Note: the PDK is modified. The flow below ran on ASAP7 with modified .lib files, in which the cells' delays, pin capacitances and power were randomly rescaled. The results are therefore not those of the original ASAP7. The other PDK files (.lef, .gds, wire RC) are unchanged.

==> config.mk <==
export PLATFORM = asap7
export DESIGN_NAME = uart_word_tx
export DESIGN_NICKNAME = d
export VERILOG_FILES = /design/src/rtl/uart_pkg.sv /design/src/rtl/uart_baud_gen.sv /design/src/rtl/uart_word_tx.sv
export SDC_FILE = /design/constraint.sdc
export NUM_CORES = 1
export LEC_CHECK = 0
export BUFFER_PORTS_ARGS = -buffer_cell BUFx2_ASAP7_75t_R
export CORE_AREA = 1 1 10.1 11.2
export CORNER = TC
export DETAILED_ROUTE_END_ITERATION = 10
export DIE_AREA = 0 0 11.1 12.2
export PLACE_DENSITY_LB_ADDON = 0.3
export REMOVE_ABC_BUFFERS = 1
export SLEW_MARGIN = 5
export SYNTH_ARGS = -nofsm -noshare
export SYNTH_HDL_FRONTEND = slang
export SYNTH_HIERARCHICAL = 1
export SYNTH_MINIMUM_KEEP_SIZE = 0
export SYNTH_SLANG_ARGS = --single-unit
export TC_NLDM_LIB_FILES = /design/modified/asap7sc7p5t_AO_RVT_TT_nldm_211120.lib /design/modified/asap7sc7p5t_INVBUF_RVT_TT_nldm_220122.lib /design/modified/asap7sc7p5t_OA_RVT_TT_nldm_211120.lib /design/modified/asap7sc7p5t_SIMPLE_RVT_TT_nldm_211120.lib /design/modified/asap7sc7p5t_SEQ_RVT_TT_nldm_220123.lib
export TNS_END_PERCENT = 10
==> constraint.sdc <==
# times in ps, capacitances in fF
create_clock -name clk -period 425 [get_ports clk]
set_input_delay 21.25 -clock clk [delete_from_list [all_inputs] [get_ports clk]]
set_output_delay 21.25 -clock clk [all_outputs]
set_load 1 [all_outputs]
==> src/rtl/uart_pkg.sv <==
// rtl/uart_pkg.sv - shared FSM states and baud math for uart_word_tx (optional UART_WORD_TX_PARITY_EN)
package uart_pkg;

  // Transmit FSM states; PARITY exists only when the parity bit is built in.
  typedef enum logic [2:0] {
    IDLE   = 3'd0,
    START  = 3'd1,
    DATA   = 3'd2,
`ifdef UART_WORD_TX_PARITY_EN
    PARITY = 3'd3,
`endif
    STOP   = 3'd4
  } uart_state_t;

  // Clocks per serial bit, rounded to nearest.
  function automatic int clks_per_bit(input int clk_hz, input int baud);
    return (clk_hz + baud / 2) / baud;
  endfunction

endpackage

==> src/rtl/uart_baud_gen.sv <==
// rtl/uart_baud_gen.sv - bit-period counter emitting one bit_tick per DIV clocks
module uart_baud_gen #(
  parameter int DIV = 10
) (
  input  logic clk,
  input  logic rst_n,
  input  logic restart,
  input  logic run,
  output logic bit_tick
);

  localparam int CW = (DIV > 2) ? $clog2(DIV) : 1;
  localparam logic [CW-1:0] LAST = CW'(DIV - 1);

  logic [CW-1:0] cnt;

  // Count 0..DIV-1 while a word is in flight; restart aligns bit 0 to the accept edge.
  always_ff @(posedge clk or negedge rst_n) begin
    if (!rst_n) begin
      cnt <= '0;
    end else if (restart || !run) begin
      cnt <= '0;
    end else if (cnt == LAST) begin
      cnt <= '0;
    end else begin
      cnt <= cnt + 1'b1;
    end
  end

  assign bit_tick = run && (cnt == LAST);

endmodule

==> src/rtl/uart_word_tx.sv <==
// rtl/uart_word_tx.sv - word-wide UART transmitter, little-endian chars, optional UART_WORD_TX_PARITY_EN
module uart_word_tx
  import uart_pkg::*;
#(
  parameter int CLK_HZ     = 50250000,
  parameter int BAUD       = 115200,
  parameter int WORD_WIDTH = 32,
  parameter int CHAR_WIDTH = 8,
  parameter int STOP_BITS  = 1
) (
  input  logic                  clk,
  input  logic                  rst_n,
  input  logic                  data_val_i,
  input  logic [WORD_WIDTH-1:0] data_in,
  output logic                  data_rdy_o,
  output logic                  tx,
  output logic                  busy_o
);

  localparam int DIV   = clks_per_bit(CLK_HZ, BAUD);
  localparam int CHARS = WORD_WIDTH / CHAR_WIDTH;
  localparam int BW    = $clog2(CHAR_WIDTH + 2);
  localparam int CCW   = $clog2(CHARS + 1);

  localparam logic [BW-1:0]  LAST_DATA = BW'(CHAR_WIDTH - 1);
  localparam logic [BW-1:0]  LAST_STOP = BW'(STOP_BITS - 1);
  localparam logic [CCW-1:0] LAST_CHAR = CCW'(CHARS - 1);

  if (WORD_WIDTH % CHAR_WIDTH != 0) begin : g_bad_word_width
    $error("uart_word_tx: WORD_WIDTH must be a multiple of CHAR_WIDTH");
  end
  if (DIV < 2) begin : g_bad_div
    $error("uart_word_tx: CLK_HZ/BAUD gives fewer than 2 clocks per bit");
  end
  if (STOP_BITS != 1 && STOP_BITS != 2) begin : g_bad_stop
    $error("uart_word_tx: STOP_BITS must be 1 or 2");
  end

  uart_state_t           state, state_n;
  logic [WORD_WIDTH-1:0] shreg, shreg_n;
  logic [BW-1:0]         bit_cnt, bit_cnt_n;
  logic [CCW-1:0]        char_cnt, char_cnt_n;
  logic                  tx_n;
  logic                  accept;
  logic                  bit_tick;
`ifdef UART_WORD_TX_PARITY_EN
  logic                  par, par_n;
`endif

  assign data_rdy_o = (state == IDLE);
  assign busy_o     = !data_rdy_o;
  assign accept     = data_val_i && data_rdy_o;

  uart_baud_gen #(
    .DIV(DIV)
  ) u_baud (
    .clk      (clk),
    .rst_n    (rst_n),
    .restart  (accept),
    .run      (busy_o),
    .bit_tick (bit_tick)
  );

  // State and datapath registers; reset forces the line idle immediately.
  always_ff @(posedge clk or negedge rst_n) begin
    if (!rst_n) begin
      state    <= IDLE;
      shreg    <= '0;
      bit_cnt  <= '0;
      char_cnt <= '0;
      tx       <= 1'b1;
`ifdef UART_WORD_TX_PARITY_EN
      par      <= 1'b0;
`endif
    end else begin
      state    <= state_n;
      shreg    <= shreg_n;
      bit_cnt  <= bit_cnt_n;
      char_cnt <= char_cnt_n;
      tx       <= tx_n;
`ifdef UART_WORD_TX_PARITY_EN
      par      <= par_n;
`endif
    end
  end

  // Next-state and next-line logic; tx_n is the level for the bit that starts next cycle.
  always_comb begin
    state_n    = state;
    shreg_n    = shreg;
    bit_cnt_n  = bit_cnt;
    char_cnt_n = char_cnt;
    tx_n       = tx;
`ifdef UART_WORD_TX_PARITY_EN
    par_n      = par;
`endif
    case (state)
      IDLE: begin
        tx_n = 1'b1;
        if (accept) begin
          state_n    = START;
          shreg_n    = data_in;
          bit_cnt_n  = '0;
          char_cnt_n = '0;
          tx_n       = 1'b0;
`ifdef UART_WORD_TX_PARITY_EN
          par_n      = 1'b0;
`endif
        end
      end
      START: begin
        if (bit_tick) begin
          state_n   = DATA;
          bit_cnt_n = '0;
          tx_n      = shreg[0];
`ifdef UART_WORD_TX_PARITY_EN
          par_n     = 1'b0;
`endif
        end
      end
      DATA: begin
        if (bit_tick) begin
          // The character leaves LSB first; shifting also lines up the next character.
          shreg_n = shreg >> 1;
`ifdef UART_WORD_TX_PARITY_EN
          par_n   = par ^ shreg[0];
`endif
          if (bit_cnt == LAST_DATA) begin
            bit_cnt_n = '0;
`ifdef UART_WORD_TX_PARITY_EN
            state_n   = PARITY;
            tx_n      = par ^ shreg[0];
`else
            state_n   = STOP;
            tx_n      = 1'b1;
`endif
          end else begin
            bit_cnt_n = bit_cnt + 1'b1;
            tx_n      = shreg[1 % WORD_WIDTH];
          end
        end
      end
`ifdef UART_WORD_TX_PARITY_EN
      PARITY: begin
        if (bit_tick) begin
          state_n   = STOP;
          bit_cnt_n = '0;
          tx_n      = 1'b1;
        end
      end
`endif
      STOP: begin
        if (bit_tick) begin
          if (bit_cnt == LAST_STOP) begin
            bit_cnt_n = '0;
            if (char_cnt == LAST_CHAR) begin
              state_n = IDLE;
              tx_n    = 1'b1;
            end else begin
              // Next character starts with no idle gap.
              state_n    = START;
              char_cnt_n = char_cnt + 1'b1;
              tx_n       = 1'b0;
            end
          end else begin
            bit_cnt_n = bit_cnt + 1'b1;
          end
        end
      end
      default: begin
        state_n = IDLE;
        tx_n    = 1'b1;
      end
    endcase
  end

endmodule

==> asap7_excerpts/config.mk <==
# Some lines of asap7/config.mk
# The design's config.mk overrides what is set with ?=.
export DONT_USE_CELLS          = *x1p*_ASAP7* *xp*_ASAP7*
export DONT_USE_CELLS          += SDF* ICG*
export IO_PLACER_H             ?= M4
export IO_PLACER_V             ?= M5
export PLACE_DENSITY ?= 0.60
export MIN_ROUTING_LAYER       ?= M2
export MIN_CLK_ROUTING_LAYER   ?= M4
export MAX_ROUTING_LAYER       ?= M7
==> asap7_excerpts/tech.lef <==
# Some lines of asap7/lef/asap7_tech_1x_201209.lef
LAYER M1
  TYPE ROUTING ;
  DIRECTION VERTICAL ;
  PITCH 0.036 ;
  WIDTH 0.018 ;
END M1
LAYER M2
  TYPE ROUTING ;
  DIRECTION HORIZONTAL ;
  WIDTH 0.018 ;
  PITCH 0.045 0.036 ;
END M2
LAYER M3
  TYPE ROUTING ;
  DIRECTION VERTICAL ;
  PITCH 0.036 ;
  WIDTH 0.018 ;
END M3
LAYER M4
  TYPE ROUTING ;
  DIRECTION HORIZONTAL ;
  PITCH 0.048 ;
  WIDTH 0.024 ;
END M4
LAYER M5
  TYPE ROUTING ;
  DIRECTION VERTICAL ;
  PITCH 0.048 ;
  WIDTH 0.024 ;
END M5
LAYER M6
  TYPE ROUTING ;
  DIRECTION HORIZONTAL ;
  PITCH 0.064 ;
  WIDTH 0.032 ;
END M6
LAYER M7
  TYPE ROUTING ;
  DIRECTION VERTICAL ;
  PITCH 0.064 ;
  WIDTH 0.032 ;
  TYPE ROUTING ;
  DIRECTION VERTICAL ;
END M7
# Some lines of asap7/lef/asap7sc7p5t_28_R_1x_220121a.lef
SITE asap7sc7p5t
  CLASS CORE ;
  SIZE 0.054 BY 0.270 ;
END asap7sc7p5t
==> asap7_excerpts/setRC.tcl <==
# Some lines of asap7/setRC.tcl
# kohm/um and fF/um, for estimates until the routed wires are extracted.
set_layer_rc -layer M2 -resistance 4.62311E-02 -capacitance 1.84542E-01
set_layer_rc -layer M3 -resistance 3.63251E-02 -capacitance 1.53955E-01
set_layer_rc -layer M4 -resistance 2.03083E-02 -capacitance 1.89434E-01
set_layer_rc -layer M5 -resistance 1.93005E-02 -capacitance 1.71593E-01
set_layer_rc -layer M6 -resistance 1.18619E-02 -capacitance 1.76146E-01
set_layer_rc -layer M7 -resistance 1.25311E-02 -capacitance 1.47030E-01
set_wire_rc -signal -resistance 3.23151E-02 -capacitance 1.73323E-01
set_wire_rc -clock -resistance 5.13971E-02 -capacitance 1.44549E-01
==> asap7_excerpts/modified/cells.lib <==
/* Modified .lib (not the original ASAP7 values) */
/* An excerpt, not the whole library; the values are the modified ones that the flow read. Cells:
   for some kinds of gate, the type with the most instances after synthesis of run 1. Some cells of
   the worst setup path after synthesis of run 1 are included. Delay tables are given for some arcs
   of that path, cut to the rows and columns near its slews and loads. Where several tables fit an
   arc's edges, the slowest sets its delay; tables that set no delay on this path are left out.
   Further tables are examples, with their first few index points only. All files have the units and
   conditions of the first. Everything else is left out. */
/* /design/modified/asap7sc7p5t_AO_RVT_TT_nldm_211120.lib (modified) */
library (asap7sc7p5t_AO_RVT_TT_nldm_211120) {
  delay_model : table_lookup;
  capacitive_load_unit (1,ff);
  leakage_power_unit : "1pW";
  time_unit : "1ps";
  voltage_unit : "1V";
  nom_voltage : 0.7;
  lu_table_template (delay_template_7x7_x1) {
    variable_1 : input_net_transition;
    variable_2 : total_output_net_capacitance;
  }
  power_lut_template (power_template_7x7_x1) {
    variable_1 : input_transition_time;
    variable_2 : total_output_net_capacitance;
  }
  cell (AO32x1_ASAP7_75t_R) {
    area : 0.11664;
    pin (Y) {
      direction : output;
      function : "(A1 * A2 * A3) + (B1 * B2)";
      timing () {
        related_pin : "A1";
        timing_sense : positive_unate;
        timing_type : combinational;
        when : "(A2 * A3 * B1 * !B2)";
        cell_fall (delay_template_7x7_x1) {
          index_1 ("10, 20, 40");
          index_2 ("0.72, 1.44");
          values ( \
            "36.8706, 41.3149", \
            "40.0744, 44.5376", \
            "46.3341, 50.8497" \
          );
        }
      }
    }
    pin (A1) {
      direction : input;
      capacitance : 0.582783;
    }
    pin (A2) {
      direction : input;
      capacitance : 0.483572;
    }
    pin (A3) {
      direction : input;
      capacitance : 0.539779;
    }
    pin (B1) {
      direction : input;
      capacitance : 0.513939;
    }
    pin (B2) {
      direction : input;
      capacitance : 0.465314;
    }
  }
  cell (AOI21x1_ASAP7_75t_R) {
    area : 0.11664;
    leakage_power () {
      value : 228.526;
    }
    pin (Y) {
      direction : output;
      function : "(!A1 * !B) + (!A2 * !B)";
      internal_power () {
        related_pin : "B";
        when : "(!A1 * !A2)";
        rise_power (power_template_7x7_x1) {
          index_1 ("5, 10, 20");
          index_2 ("0.36, 0.72, 1.44");
          values ( \
            "0.180096, 0.182899, 0.186318", \
            "0.176018, 0.179503, 0.182656", \
            "0.175832, 0.175788, 0.176882" \
          );
        }
      }
    }
    pin (A1) {
      direction : input;
      capacitance : 1.29052;
    }
    pin (A2) {
      direction : input;
      capacitance : 1.11742;
    }
    pin (B) {
      direction : input;
      capacitance : 1.31587;
    }
  }
}
/* /design/modified/asap7sc7p5t_INVBUF_RVT_TT_nldm_220122.lib (modified) */
library (asap7sc7p5t_INVBUF_RVT_TT_nldm_211120) {
  lu_table_template (delay_template_7x7_x1) {
    variable_1 : input_net_transition;
    variable_2 : total_output_net_capacitance;
  }
  cell (BUFx2_ASAP7_75t_R) {
    area : 0.0729;
    leakage_power () {
      value : 196.453;
    }
    pin (Y) {
      direction : output;
      function : "A";
      timing () {
        related_pin : "A";
        timing_sense : positive_unate;
        timing_type : combinational;
        cell_rise (delay_template_7x7_x1) {
          index_1 ("5, 10, 20");
          index_2 ("1.44, 2.88");
          values ( \
            "13.0257, 15.576", \
            "14.393, 16.8897", \
            "16.8779, 19.3914" \
          );
        }
      }
    }
    pin (A) {
      direction : input;
      capacitance : 0.705248;
    }
  }
  cell (INVx1_ASAP7_75t_R) {
    area : 0.04374;
    leakage_power () {
      value : 97.7133;
    }
    pin (Y) {
      direction : output;
      function : "!A";
      timing () {
        related_pin : "A";
        timing_sense : negative_unate;
        timing_type : combinational;
        cell_rise (delay_template_7x7_x1) {
          index_1 ("20, 40, 80, 160");
          index_2 ("1.44, 2.88, 5.76");
          values ( \
            "19.5438, 27.0907, 41.5456", \
            "26.4942, 36.1422, 51.1512", \
            "35.9978, 49.5881, 69.5291", \
            "49.03, 67.9181, 95.7066" \
          );
        }
      }
    }
    pin (A) {
      direction : input;
      capacitance : 0.781109;
    }
  }
}
/* /design/modified/asap7sc7p5t_OA_RVT_TT_nldm_211120.lib (modified) */
library (asap7sc7p5t_OA_RVT_TT_nldm_211120) {
  lu_table_template (delay_template_7x7_x1) {
    variable_1 : input_net_transition;
    variable_2 : total_output_net_capacitance;
  }
  power_lut_template (power_template_7x7_x1) {
    variable_1 : input_transition_time;
    variable_2 : total_output_net_capacitance;
  }
  cell (OA211x2_ASAP7_75t_R) {
    area : 0.11664;
    leakage_power () {
      value : 142.601;
    }
    pin (Y) {
      direction : output;
      function : "(A1 * B * C) + (A2 * B * C)";
      timing () {
        related_pin : "B";
        timing_sense : positive_unate;
        timing_type : combinational;
        when : "(A1 * A2 * C)";
        cell_fall (delay_template_7x7_x1) {
          index_1 ("20, 40, 80");
          index_2 ("1.44, 2.88");
          values ( \
            "34.1154, 37.5352", \
            "40.5686, 43.9431", \
            "52.409, 55.877" \
          );
        }
      }
      internal_power () {
        related_pin : "C";
        when : "(!A1 * A2 * B)";
        rise_power (power_template_7x7_x1) {
          index_1 ("5, 10");
          index_2 ("1.44, 2.88, 5.76");
          values ( \
            "0.187925, 0.194097, 0.201984", \
            "0.185956, 0.192268, 0.200697" \
          );
        }
      }
    }
    pin (A1) {
      direction : input;
      capacitance : 0.580829;
    }
    pin (A2) {
      direction : input;
      capacitance : 0.615121;
    }
    pin (B) {
      direction : input;
      capacitance : 0.468636;
    }
    pin (C) {
      direction : input;
      capacitance : 0.4813;
    }
  }
}
/* /design/modified/asap7sc7p5t_SIMPLE_RVT_TT_nldm_211120.lib (modified) */
library (asap7sc7p5t_SIMPLE_RVT_TT_nldm_211120) {
  lu_table_template (delay_template_7x7_x1) {
    variable_1 : input_net_transition;
    variable_2 : total_output_net_capacitance;
  }
  cell (AND3x1_ASAP7_75t_R) {
    area : 0.08748;
    leakage_power () {
      value : 88.6688;
    }
    pin (Y) {
      direction : output;
      function : "(A * B * C)";
    }
    pin (A) {
      direction : input;
      capacitance : 0.719501;
    }
    pin (B) {
      direction : input;
      capacitance : 0.674678;
    }
    pin (C) {
      direction : input;
      capacitance : 0.673794;
    }
  }
  cell (AND3x4_ASAP7_75t_R) {
    area : 0.20412;
    pin (Y) {
      direction : output;
      function : "(A * B * C)";
      timing () {
        related_pin : "A";
        timing_sense : positive_unate;
        timing_type : combinational;
        cell_rise (delay_template_7x7_x1) {
          index_1 ("40, 80");
          index_2 ("2.88, 5.76");
          values ( \
            "32.3919, 36.2137", \
            "39.2485, 43.1929" \
          );
        }
      }
    }
    pin (A) {
      direction : input;
      capacitance : 1.21379;
    }
    pin (B) {
      direction : input;
      capacitance : 1.16247;
    }
    pin (C) {
      direction : input;
      capacitance : 1.20145;
    }
  }
  cell (AND4x1_ASAP7_75t_R) {
    area : 0.10206;
    pin (Y) {
      direction : output;
      function : "(A * B * C * D)";
      timing () {
        related_pin : "D";
        timing_sense : positive_unate;
        timing_type : combinational;
        cell_rise (delay_template_7x7_x1) {
          index_1 ("20, 40");
          index_2 ("1.44, 2.88");
          values ( \
            "33.3119, 39.7301", \
            "35.7552, 42.1958" \
          );
        }
      }
    }
    pin (A) {
      direction : input;
      capacitance : 0.725436;
    }
    pin (B) {
      direction : input;
      capacitance : 0.674076;
    }
    pin (C) {
      direction : input;
      capacitance : 0.670151;
    }
    pin (D) {
      direction : input;
      capacitance : 0.69269;
    }
  }
  cell (NAND2x1_ASAP7_75t_R) {
    area : 0.08748;
    leakage_power () {
      value : 100.359;
    }
    pin (Y) {
      direction : output;
      function : "(!A) + (!B)";
      timing () {
        related_pin : "A";
        timing_sense : negative_unate;
        timing_type : combinational;
        cell_rise (delay_template_7x7_x1) {
          index_1 ("5, 10");
          index_2 ("0.72, 1.44, 2.88");
          values ( \
            "7.67905, 9.87256, 14.1509", \
            "8.94845, 11.214, 15.478" \
          );
        }
      }
    }
    pin (A) {
      direction : input;
      capacitance : 0.960478;
    }
    pin (B) {
      direction : input;
      capacitance : 0.960621;
    }
  }
  cell (NOR2x1_ASAP7_75t_R) {
    area : 0.08748;
    leakage_power () {
      value : 93.5516;
    }
    pin (Y) {
      direction : output;
      function : "(!A * !B)";
    }
    pin (A) {
      direction : input;
      capacitance : 0.901224;
    }
    pin (B) {
      direction : input;
      capacitance : 0.915462;
    }
  }
  cell (NOR3x1_ASAP7_75t_R) {
    area : 0.16038;
    pin (Y) {
      direction : output;
      function : "(!A * !B * !C)";
      timing () {
        related_pin : "B";
        timing_sense : negative_unate;
        timing_type : combinational;
        cell_fall (delay_template_7x7_x1) {
          index_1 ("20, 40");
          index_2 ("2.88, 5.76, 11.52");
          values ( \
            "28.1989, 39.9465, 63.0876", \
            "36.7715, 48.7808, 71.637" \
          );
        }
      }
    }
    pin (A) {
      direction : input;
      capacitance : 1.18426;
    }
    pin (B) {
      direction : input;
      capacitance : 1.15039;
    }
    pin (C) {
      direction : input;
      capacitance : 1.11168;
    }
  }
  cell (OR3x1_ASAP7_75t_R) {
    area : 0.08748;
    leakage_power () {
      value : 182.755;
    }
    pin (Y) {
      direction : output;
      function : "(A) + (B) + (C)";
      timing () {
        related_pin : "A";
        timing_sense : positive_unate;
        timing_type : combinational;
        cell_rise (delay_template_7x7_x1) {
          index_1 ("5, 10, 20");
          index_2 ("0.72, 1.44, 2.88");
          values ( \
            "9.71243, 11.9464, 16.1919", \
            "10.9357, 13.1655, 17.4177", \
            "13.0344, 15.2696, 19.5265" \
          );
        }
      }
    }
    pin (A) {
      direction : input;
      capacitance : 0.508698;
    }
    pin (B) {
      direction : input;
      capacitance : 0.475633;
    }
    pin (C) {
      direction : input;
      capacitance : 0.475879;
    }
  }
  cell (TIEHIx1_ASAP7_75t_R) {
    area : 0.04374;
    leakage_power () {
      value : 0.832991;
    }
    pin (H) {
      direction : output;
      function : "1";
    }
  }
  cell (XOR2x2_ASAP7_75t_R) {
    area : 0.16038;
    leakage_power () {
      value : 413.98;
    }
    pin (Y) {
      direction : output;
      function : "(A * !B) + (!A * B)";
      timing () {
        related_pin : "A";
        timing_sense : positive_unate;
        timing_type : combinational;
        when : "!B";
        cell_rise (delay_template_7x7_x1) {
          index_1 ("5, 10, 20");
          index_2 ("1.44, 2.88, 5.76");
          values ( \
            "25.757, 30.1253, 37.6118", \
            "27.1058, 31.4711, 38.9575", \
            "29.6069, 33.9518, 41.4121" \
          );
        }
      }
    }
    pin (A) {
      direction : input;
      capacitance : 0.865587;
    }
    pin (B) {
      direction : input;
      capacitance : 0.913709;
    }
  }
}
/* /design/modified/asap7sc7p5t_SEQ_RVT_TT_nldm_220123.lib (modified) */
library (asap7sc7p5t_SEQ_RVT_TT_nldm_220123) {
  lu_table_template (delay_template_7x7) {
    variable_1 : input_net_transition;
    variable_2 : total_output_net_capacitance;
  }
  power_lut_template (passive_power_template_7x1) {
    variable_1 : input_transition_time;
  }
  cell (DFFASRHQNx1_ASAP7_75t_R) {
    area : 0.37908;
    leakage_power () {
      value : 484.772;
    }
    pin (QN) {
      direction : output;
      function : "IQN";
      timing () {
        related_pin : "CLK";
        timing_sense : non_unate;
        timing_type : rising_edge;
        cell_rise (delay_template_7x7) {
          index_1 ("5, 10");
          index_2 ("5.76, 11.52, 23.04");
          values ( \
            "66.4513, 86.8451, 125.488", \
            "67.9043, 88.2983, 126.941" \
          );
        }
      }
    }
    pin (CLK) {
      direction : input;
      capacitance : 0.421238;
      internal_power () {
        when : "(!D * !RESETN * !SETN * !QN)";
        rise_power (passive_power_template_7x1) {
          index_1 ("5, 10");
          values ( \
            "0.18958, 0.187517" \
          );
        }
      }
    }
    pin (D) {
      direction : input;
      capacitance : 0.511128;
    }
    pin (RESETN) {
      direction : input;
      capacitance : 0.673209;
    }
    pin (SETN) {
      direction : input;
      capacitance : 0.9823;
    }
    ff (IQN,IQNN) {
      clear : "!SETN";
      clocked_on : "CLK";
      next_state : "!D";
      preset : "!RESETN";
    }
  }
}
(results with the modified .lib)
## Yosys cells after proc, flatten, opt, wreduce, memory -nomap -nowiden

Index checks and enable logic that the tools add are counted.
Widths: inputs -> output; s select.

| word-level totals | value |
|---|---|
| input bits | 35 |
| logic and storage cells | 69 |
| register bits | 52 |
| output and inout bits | 3 |

| operators by class | value |
|---|---|
| reductions and logical operators | 14 |
| $add $sub $neg | 3 |
| eq/ne operators | 13 |
| multiplexer cells | 33 |

Operators by type and width:

| kind | count |
|---|---|
| $mux 32 | 2 |
| $pmux 32 s2 | 1 |
| $mux 3 | 10 |
| $mux 4 | 6 |
| $mux 9 | 2 |
| $pmux 4 s4 | 1 |
| $ne 2x2->1 const B | 6 |
| $pmux 3 s4 | 1 |
| $reduce_and 5->1 | 2 |
| $add 9x1->9 const B | 1 |
| $eq 9x9->1 const B | 1 |
| $mux 1 | 8 |
| $eq 3x2->1 const B | 2 |
| $pmux 3 s2 | 1 |
| $reduce_and 6->1 | 1 |
| $add 4x1->4 const B | 1 |
| $eq 4x3->1 const B | 1 |
| $logic_not 4->1 | 1 |
| $pmux 1 s4 | 1 |
| $reduce_and 4->1 | 1 |
| $reduce_bool 2->1 | 2 |
| $reduce_bool 4->1 | 1 |
| $add 3x1->3 const B | 1 |
| $eq 3x1->1 const B | 1 |
| 7 further kinds | 8 |

## Logic depth before layout (Yosys ltp)

Gate-level depths: netlist of run 1.

| logic depth | value |
|---|---|
| word-level depth | 5 |
| mapped depth | 9 |
| gate-level depth less buffers | 9 |

## By module

Netlist of run 1, hierarchy kept.

Modules (own cells, without submodules):

| module | sequential area each (um2) | instances | area an instance (um2) | cells each |
|---|---|---|---|---|
| uart_word_tx | 16.300 | 1 | 35.794 | 241 |
| uart_baud_gen | 3.412 | 1 | 6.969 | 44 |

## Worst setup path before layout of run 1

Ideal clock, no wire load.

| timing | value |
|---|---|
| path type | register to register |
| start | register state[2] |
| end | register bit_cnt[2] |
| path slack | 43.0 ps |
| setup time | 7.0 ps |
| period minus slack after synthesis | 382.0 ps |
| stages on the path, launching flop included | 10 |
| arrival time | 374.9 ps |
| path buffers | 0 |
| data required time | 418.0 ps |
| cell sequence | DFFASRHQNx1 > AND3x4 > INVx1 > INVx1 > NOR2x2 > INVx1 > AND4x1 > NOR3x1 > OA211x2 > AO32x1 |

| on the way | value |
|---|---|
| cells in the longest elaborated chain, start to end | 5 |
| elaborated cells on any way between the ends | 14 |
| those cells by class | eq/ne: 7; mux: 1; reduce/logical: 6 |

Ends and longest elaborated chain:

| item | line | RTL |
|---|---|---|
| from (decl) | uart_word_tx.sv:39 | `uart_state_t state, state_n;` |
| from (signal assigned) | uart_word_tx.sv:76 | `state <= state_n;` |
| $logic_not 3->1 (*) | uart_word_tx.sv:50 | `assign data_rdy_o = (state == IDLE);` |
| net data_rdy_o | uart_word_tx.sv:15 | `output logic data_rdy_o,` |
| $logic_not 1->1 (*) | uart_word_tx.sv:51 | `assign busy_o = !data_rdy_o;` |
| net busy_o | uart_word_tx.sv:17 | `output logic busy_o` |
| $logic_and 1x1->1 (*) | uart_baud_gen.sv:30 | `assign bit_tick = run && (cnt == LAST);` |
| net bit_tick | uart_word_tx.sv:45 | `logic bit_tick;` |
| $ne 2x2->1 (no source line) | n/a |  |
| $reduce_and 5->1 (no source line) (*) | n/a |  |
| to (signal assigned) | uart_word_tx.sv:78 | `bit_cnt <= bit_cnt_n;` |
| to (decl) | uart_word_tx.sv:41 | `logic [BW-1:0] bit_cnt, bit_cnt_n;` |

Mark *: on every way through the listed nets, which the timed path passes. The rest lies on a longest branch.
A chain may end at the register's enable or synchronous reset.

## Final worst setup path of run 1

| timing | value |
|---|---|
| start | register state[1] |
| end | register bit_cnt[2] |

| on the way | value |
|---|---|
| cells in the longest elaborated chain, start to end | 5 |
| elaborated cells on any way between the ends | 14 |
| those cells by class | eq/ne: 7; mux: 1; reduce/logical: 6 |

Ends and longest elaborated chain:

| item | line |
|---|---|
| $logic_not 3->1 (*) | uart_word_tx.sv:50 |
| $logic_not 1->1 (*) | uart_word_tx.sv:51 |
| $logic_and 1x1->1 (*) | uart_baud_gen.sv:30 |
| net bit_tick | uart_word_tx.sv:45 |
| $ne 2x2->1 (no source line) | n/a |
| $reduce_and 5->1 (no source line) (*) | n/a |

Marked as above.

## The excerpt's cells in the synthesized netlist of run 1

Cells by type:

| cell | count | area of all instances (um2) |
|---|---|---|
| DFFASRHQNx1 | 52 | 19.712 |
| NAND2x1 | 39 | 3.412 |
| OA211x2 | 35 | 4.082 |
| AOI21x1 | 31 | 3.616 |
| INVx1 | 16 | 0.700 |
| BUFx2 | 11 | 0.802 |
| OR3x1 | 10 | 0.875 |
| AND3x1 | 8 | 0.700 |
| AND4x1 | 4 | 0.408 |
| NOR2x1 | 3 | 0.262 |
| XOR2x2 | 2 | 0.321 |
| AO32x1 | 2 | 0.233 |
| TIEHIx1 | 2 | 0.087 |
| AND3x4 | 1 | 0.204 |
| NOR3x1 | 1 | 0.160 |
| types not in the excerpt (20) | 68 | 7.188 |
| total | 285 | 42.763 |

## Worst setup path after synthesis of run 1, arc by arc

Ideal clock, no wire load.

| start of the path | value |
|---|---|
| path type | register to register |
| clock arrival at the launching flip-flop | 0.0 ps |

Arcs:

| cell | pins | edge in and out | slew at the input (ps) | fanout | load capacitance (fF) | cell delay (ps) |
|---|---|---|---|---|---|---|
| DFFASRHQNx1 | CLK to QN | rise to rise | 0.0 | 9 | 7.39 | 70.8 |
| AND3x4 | A to Y | rise to rise | 64.4 | 3 | 2.98 | 36.7 |
| INVx1 | A to Y | rise to fall | 14.6 | 6 | 4.49 | 27.8 |
| INVx1 | A to Y | fall to rise | 41.4 | 1 | 1.68 | 28.4 |
| NOR2x2 | A to Y | rise to fall | 32.7 | 3 | 2.47 | 23.3 |
| INVx1 | A to Y | fall to rise | 23.5 | 4 | 2.90 | 28.8 |
| AND4x1 | D to Y | rise to rise | 38.5 | 4 | 2.46 | 40.1 |
| NOR3x1 | B to Y | rise to fall | 28.0 | 7 | 4.70 | 39.1 |
| OA211x2 | B to Y | fall to fall | 58.5 | 1 | 0.58 | 44.0 |
| AO32x1 | A1 to Y | fall to fall | 11.2 | 1 | 0.51 | 35.9 |

| end of the path | value |
|---|---|
| arrival time | 374.9 ps |
| data required time | 418.0 ps |
| path slack | 43.0 ps |

(results with the modified .lib)
==> flow_summary.yaml, run 1 <==
logic_synthesis:
  synth.ff_latch_count: 52
  synth_comb_area_leader: "compound AO/OA/AOI/OAI gates"
  yosys_warnings: 33
  synth_area_sq_um: 42.8
  synthAdderAreaFrac_pct: 0
  synthXorXnorAreaFrac_pct: 0.750
  yosysSeqAreaShare_pct: 46.1
  synth_top_area_cell: "DFFASRHQNx1"
  synthDistinctLibCells: 35
  yosys_most_used_dff: "DFFASRHQNx1"
  synth.avg_cell_area_sq_um: 0.150
  synth_cells: 285
  postSynth.asyncResetShare_pct: 100
  synth-compound-area-share_pct: 25.8
  synthTopCellsByArea: "DFFASRHQNx1, OA211x2, AOI21x1"
  synth_top_area_share_pct: 46.1
  synthSimpleGateAreaFrac_pct: 21.3
clock_tree:
  clock_sinks: 52
  ctsResizeCount: 0
  cts_tree: "done"
  path_clk_slew_ps: 32
  clk-insertion-delay-late_ps: 46
  cts_hold_buf: 0
  h-tree-depth: 2
  cts_root_buffer: "BUFx2"
  max-clock-path-buffers: 2
  cts_setup_buffers: 0
  cts_buffers: 5
routing:
  drcViolationCount: 0
  wl_m2_um: 295
  wl_per_cell_um: 1.65
  first_pass_iters: 4
  dr_wl_m4_um: 48
  post_drt_via_cell_ratio: 6.66
  ant_nets: 0
  wl_m3_um: 365
  totalWireLength_um: 731
  num_vias: 2943
  drt_iter0_drc: 115
layout:
  fin_util_pct: 54.7
  drive_gt1_share_pct: 32.3
  syn2layout_area_growth_pct: 16.0
  stdcell_area_sq_um: 49.6
  num_antenna_cells: 0
  finalNetCount: 402
global_route:
  grt_pass1_vias: 2822
  top_usage_layer: "M2"
  use_m3_pct: 13.6
  grt_pass1_wl_mm: 1.26
  grt_max_degree: 53
  m2_usage_pct: 16.5
  use_m4_pct: 1.73
  grt_usage_pct: 6.91
  overflow: 0
critical_path:
  end_kind: "flip-flop"
  reg2reg_from: "state[1]"
  start_kind: "flip-flop"
  crit_start: "state[1]"
  arrival_ps: 418
  regToRegSetupSlack_ps: 48
  cp_max_fo: 7
  path_class: "flip-flop to flip-flop"
  r2r_end: "bit_cnt[2]"
  r2r.worst_path.cells: 9
  cp.required_ps: 465
sta:
  finalCritPeriodShare_pct: 88.8
  rsz0062_at_grt: "no"
  slew_headroom_pct: 47.5
  setup_slack_ps: 47.7
  fin_skew_ps: 5.55
  post-route-min-period_ps: 377
  max_freq_mhz: 2650
  finalHoldViolCount: 0
  drv_slew: 0
  fin_tns_setup_ps: 0
  fin_hold_ws_ps: 1.07
  worstMarginPinSlew_ps: 168
  setup_viol: 0
power_and_ir_drop:
  powerDensity_mw_per_mm2: 10800
  peakVddDrop_v: 0.00275
  power.leakage_nw: 46.6
floorplanning:
  die-width_um: 11.1
  fp-row-count: 37
  die_y_um: 12.2
  die-area_sq_um: 135
  start_util_pct: 47.2
  fp.coreArea_sq_um: 90.6
  ios: 38
hold_path:
  hold_path_class: "primary input to asynchronous set/reset pin"
placed_design:
  dp_worst_setup_slack_ps: 55.5
  gp_congestion: 0.502
  place_hpwl_um: 522
  io_buffers: 37
  placed_area_sq_um: 48.9
run:
  cap_violations: 0
run_status:
  outcome: "finished, final reports clean"
## final cells by class
type | count | area (sq um)
Timing Repair Buffer | 43 | 3.34
Inverter | 19 | 0.875
Sequential cell | 52 | 19.7
Multi-Input combinational cell | 194 | 20.5
Clock inverter | 1 | 0.0729
Tie cell | 52 | 2.27
Tap cell | 74 | 2.16
Fill cell | 508 | 41.0
Clock buffer | 7 | 0.685
## critical path: stages, from the launching register on
cell and delay, ps:
DFFASRHQNx1 58, AND3x4 30, INVx1 27, INVx1 30, NOR2x2 24, INVx1 31, AND4x1 43, NOR3x1 45
OA211x2 47, AO32x1 37
## registers in the layout, summed over array words and instances (netlist names)
signal and flops:
u_baud/cnt 9, shreg 32, char_cnt 3, bit_cnt 4, tx 1, state 3
## per-layer routing
metal / up-vias / share of wire (%)
M6: 0 / 0
M4: 26 / 6.6
M2: 1661 / 40
M7: - / 0
M5: 0 / 2.9
M3: 125 / 50
M1: 1131 / -
## power by group
group	leakage, nW	switching, mW	internal (mW)	total (mW)
combinational	30.1	0.165	0.106	0.271
clock	1.30	0.0449	0.0254	0.0703
sequential	15.2	0.0487	0.148	0.197
total	46.6	0.259	0.279	0.538
## metrics by stage
step,cells,power [mW]
final,442,0.538
after global routing,442,0.562
after CTS,442,0.541
after detailed placement,434,0.471
after global placement,434,0.468
after floorplan,317,0.419
## synthesized netlist by cell type, types with 3 or more instances
library cell and instances:
DFFASRHQNx1 52, NAND2x1 39, OA211x2 35, AOI21x1 31
INVx1 16, BUFx2 11, AO21x1 10, OR3x1 10
AND3x1 8, OAI21x1 8, OA21x2 7, OR4x1 7
AND2x2 5, AND4x1 4, AND4x2 4, BUFx3 4
OR2x2 4, BUFx6f 3, INVx2 3, NOR2x1 3
## cells by family after synthesis
family	after synthesis
AOI/OAI and AO/OA	97
and+or+nand+nor	95
DFF	52
buffers and inverters	37
xor gates and xnor gates	2
other	2
## worst max-delay path by stage
stage,to,slack [ps],depth (start not counted)
after floorplan,shreg[31],-83,7
after global placement,bit_cnt[2],62,9
after detailed placement,bit_cnt[2],56,9
after CTS,bit_cnt[2],49,9
after global routing,bit_cnt[2],31,9
final,bit_cnt[2],48,9
## layout by cell type, fill, tap and decap left out, drive strengths merged, types with 5 or more instances in the layout
| master | n |
|---|---|
| AND2 | 6 |
| AND3 | 10 |
| AND4 | 8 |
| AO21 | 11 |
| AOI21 | 31 |
| BUF | 50 |
| DFFASRHQN | 52 |
| INV | 20 |
| NAND2 | 39 |
| NOR2 | 5 |
| OA21 | 7 |
| OA211 | 35 |
| OAI21 | 8 |
| OR3 | 10 |
| OR4 | 8 |
| TIEHI | 52 |
Power figures use the tool's default switching activity.
==> run 2, diff against run 1 <==
--- a/config.mk
+++ b/config.mk
@@ -10,7 +10,7 @@
 export CORNER = TC
 export DETAILED_ROUTE_END_ITERATION = 10
 export DIE_AREA = 0 0 11.1 12.2
-export PLACE_DENSITY_LB_ADDON = 0.3
+export PLACE_DENSITY_LB_ADDON = 0.12
 export REMOVE_ABC_BUFFERS = 1
 export SLEW_MARGIN = 5
 export SYNTH_ARGS = -nofsm -noshare
==> constraint.sdc (replaced) <==
# times in ps, capacitances in fF
create_clock -name clk -period 425 [get_ports clk]
set_input_delay 42.5 -clock clk [delete_from_list [all_inputs] [get_ports clk]]
set_output_delay 42.5 -clock clk [all_outputs]
set_load 1 [all_outputs]
(results with the modified .lib)
==> run 2 against run 1 <==
Core utilization is 0.27 points lower. First-iteration DRC count rose by 31%. Clock skew fell by 1.1 ps. Register-to-register slack is essentially flat. Maximum frequency up 0.25%. Non-clock buffer count unchanged. Highest routed layer unchanged.
==> flow_summary.yaml, run 2 (synthesis results as in run 1) <==
layout:
  top_register: "shreg"
  largest_register_ff_count: 32
  syn2layout_area_growth_pct: 15.4
  fin_util_pct: 54.5
  finalNetCount: 402
  drive_gt1_share_pct: 32.0
  largest_registers: "shreg: 32 flops, u_baud/cnt: 9 flops, bit_cnt: 4 flops"
  final_cell_mix: "DFFASRHQNx1, TIEHIx1, BUFx2"
  num_antenna_cells: 0
sta:
  post-route-min-period_ps: 376
  drv_slew: 0
  finalHoldViolCount: 0
  fin_skew_ps: 4.50
  slew_headroom_pct: 41.8
  worstMarginPinSlew_ps: 186
  fin_tns_setup_ps: 0
  rsz0062_at_grt: "no"
  finalCritPeriodShare_pct: 88.6
  fin_hold_ws_ps: 15.6
  setup_viol: 0
  max_freq_mhz: 2660
global_route:
  grt_max_degree: 53
  overflow: 0
  grt_usage_pct: 6.85
  grt_pass1_vias: 2712
  grt_pass1_wl_mm: 1.23
placed_design:
  gp_congestion: 0.492
  io_buffers: 37
  place_hpwl_um: 515
floorplanning:
  fp.coreArea_sq_um: 90.6
  die-width_um: 11.1
  start_util_pct: 47.2
  ios: 38
  die-area_sq_um: 135
  die_y_um: 12.2
  fp-row-count: 37
clock_tree:
  cts_hold_buf: 0
  cts_tree: "done"
  clk-insertion-delay-late_ps: 43
  cts_setup_buffers: 0
  ctsResizeCount: 0
  path_clk_slew_ps: 31
  max-clock-path-buffers: 2
  cts_buffers: 5
  h-tree-depth: 2
  cts_root_buffer: "BUFx2"
  clock_sinks: 52
power_and_ir_drop:
  pwr-share-clk_pct: 11.5
  power_switching_share_pct: 48.2
  p_comb_share_pct: 51.2
  p_int_uw: 273
  power.leakage_nw: 46.0
  switchingPower_uw: 254
  peakVddDrop_v: 0.00318
  sequentialPowerShare_pct: 37.3
  powerDensity_mw_per_mm2: 10700
critical_path:
  path_class: "flip-flop to flip-flop"
  start_kind: "flip-flop"
  cp_max_fo: 7
  r2r.worst_path.cells: 9
  end_kind: "flip-flop"
  arrival_ps: 418
  cp.required_ps: 466
routing:
  totalWireLength_um: 738
  dr_wl_m4_um: 57
  ant_nets: 0
  wl_per_cell_um: 1.68
  num_vias: 3000
  first_pass_iters: 3
  wl_m3_um: 370
  drcViolationCount: 0
  wl_m2_um: 286
  post_drt_via_cell_ratio: 6.82
  drt_iter0_drc: 151
hold_path:
  hold_path_class: "primary input to asynchronous set/reset pin"
run:
  cap_violations: 0
run_status:
  outcome: "finished, final reports clean"
## run 2: cell count changes in the layout (fill, tap and decap cells not counted)
cell	before	now
INVx3	1	0
BUFx5	1	0
BUFx6f	2	1
BUFx3	4	5
## run 2: critical path: stages (launching register included)
cell	delay (ps)
DFFASRHQNx1	59
AND3x4	30
INVx1	28
INVx1	30
NOR2x2	24
INVx1	31
AND4x1	42
NOR3x1	44
OA211x2	47
AO32x1	37
## run 2: power groups by stage
stage	registers, mW	logic, mW	clock network (mW)
6_report	0.197	0.270	0.0606
5_1_grt	0.201	0.286	0.0662
4_1_cts	0.197	0.271	0.0620
3_5_place_dp	0.200	0.270	0
3_3_place_gp	0.199	0.269	0
2_1_floorplan	0.205	0.214	0
## run 2: worst paths after layout
kind                             startpoint  slack (ps)          end
worst max-delay path               state[1]          49   bit_cnt[2]
worst min-delay path                  rst_n          16  char_cnt[1]
worst max register to register     state[1]          49   bit_cnt[2]
worst min register to register  char_cnt[1]          52  char_cnt[1]
max in group asynchronous             rst_n         323           tx
min in group clk                data_in[31]          25    shreg[31]
## run 2: final cells by class
class,instances,area [sq um]
tap,74,2.16
tie,52,2.27
inverter,19,0.875
sequential,52,19.7
clock buffer,6,0.569
multi-input combinational,194,20.5
fill,489,41.3
timing repair buffer,43,3.28
## run 2: through the flow
step                      total power [mW]  cell area (sq um)  std cells  setup WS [ps]
after global placement               0.468               48.8        434           61.5
after detailed placement             0.470               48.8        434           54.8
after global routing                 0.552               49.4        440           36.7
final                                0.527               49.4        440           48.7
after floorplan                      0.419               43.4        317          -83.2
after CTS                            0.530               49.4        440           51.4
## run 2: routing by layer
metal	up-vias	global-route usage (%)	part of all wire, %
M7	-	0	0
M6	0	0	0
M5	0	2.21	3.3
M4	27	1.73	7.7
M3	160	13.5	50
M2	1684	16.2	39
M1	1129	-	-
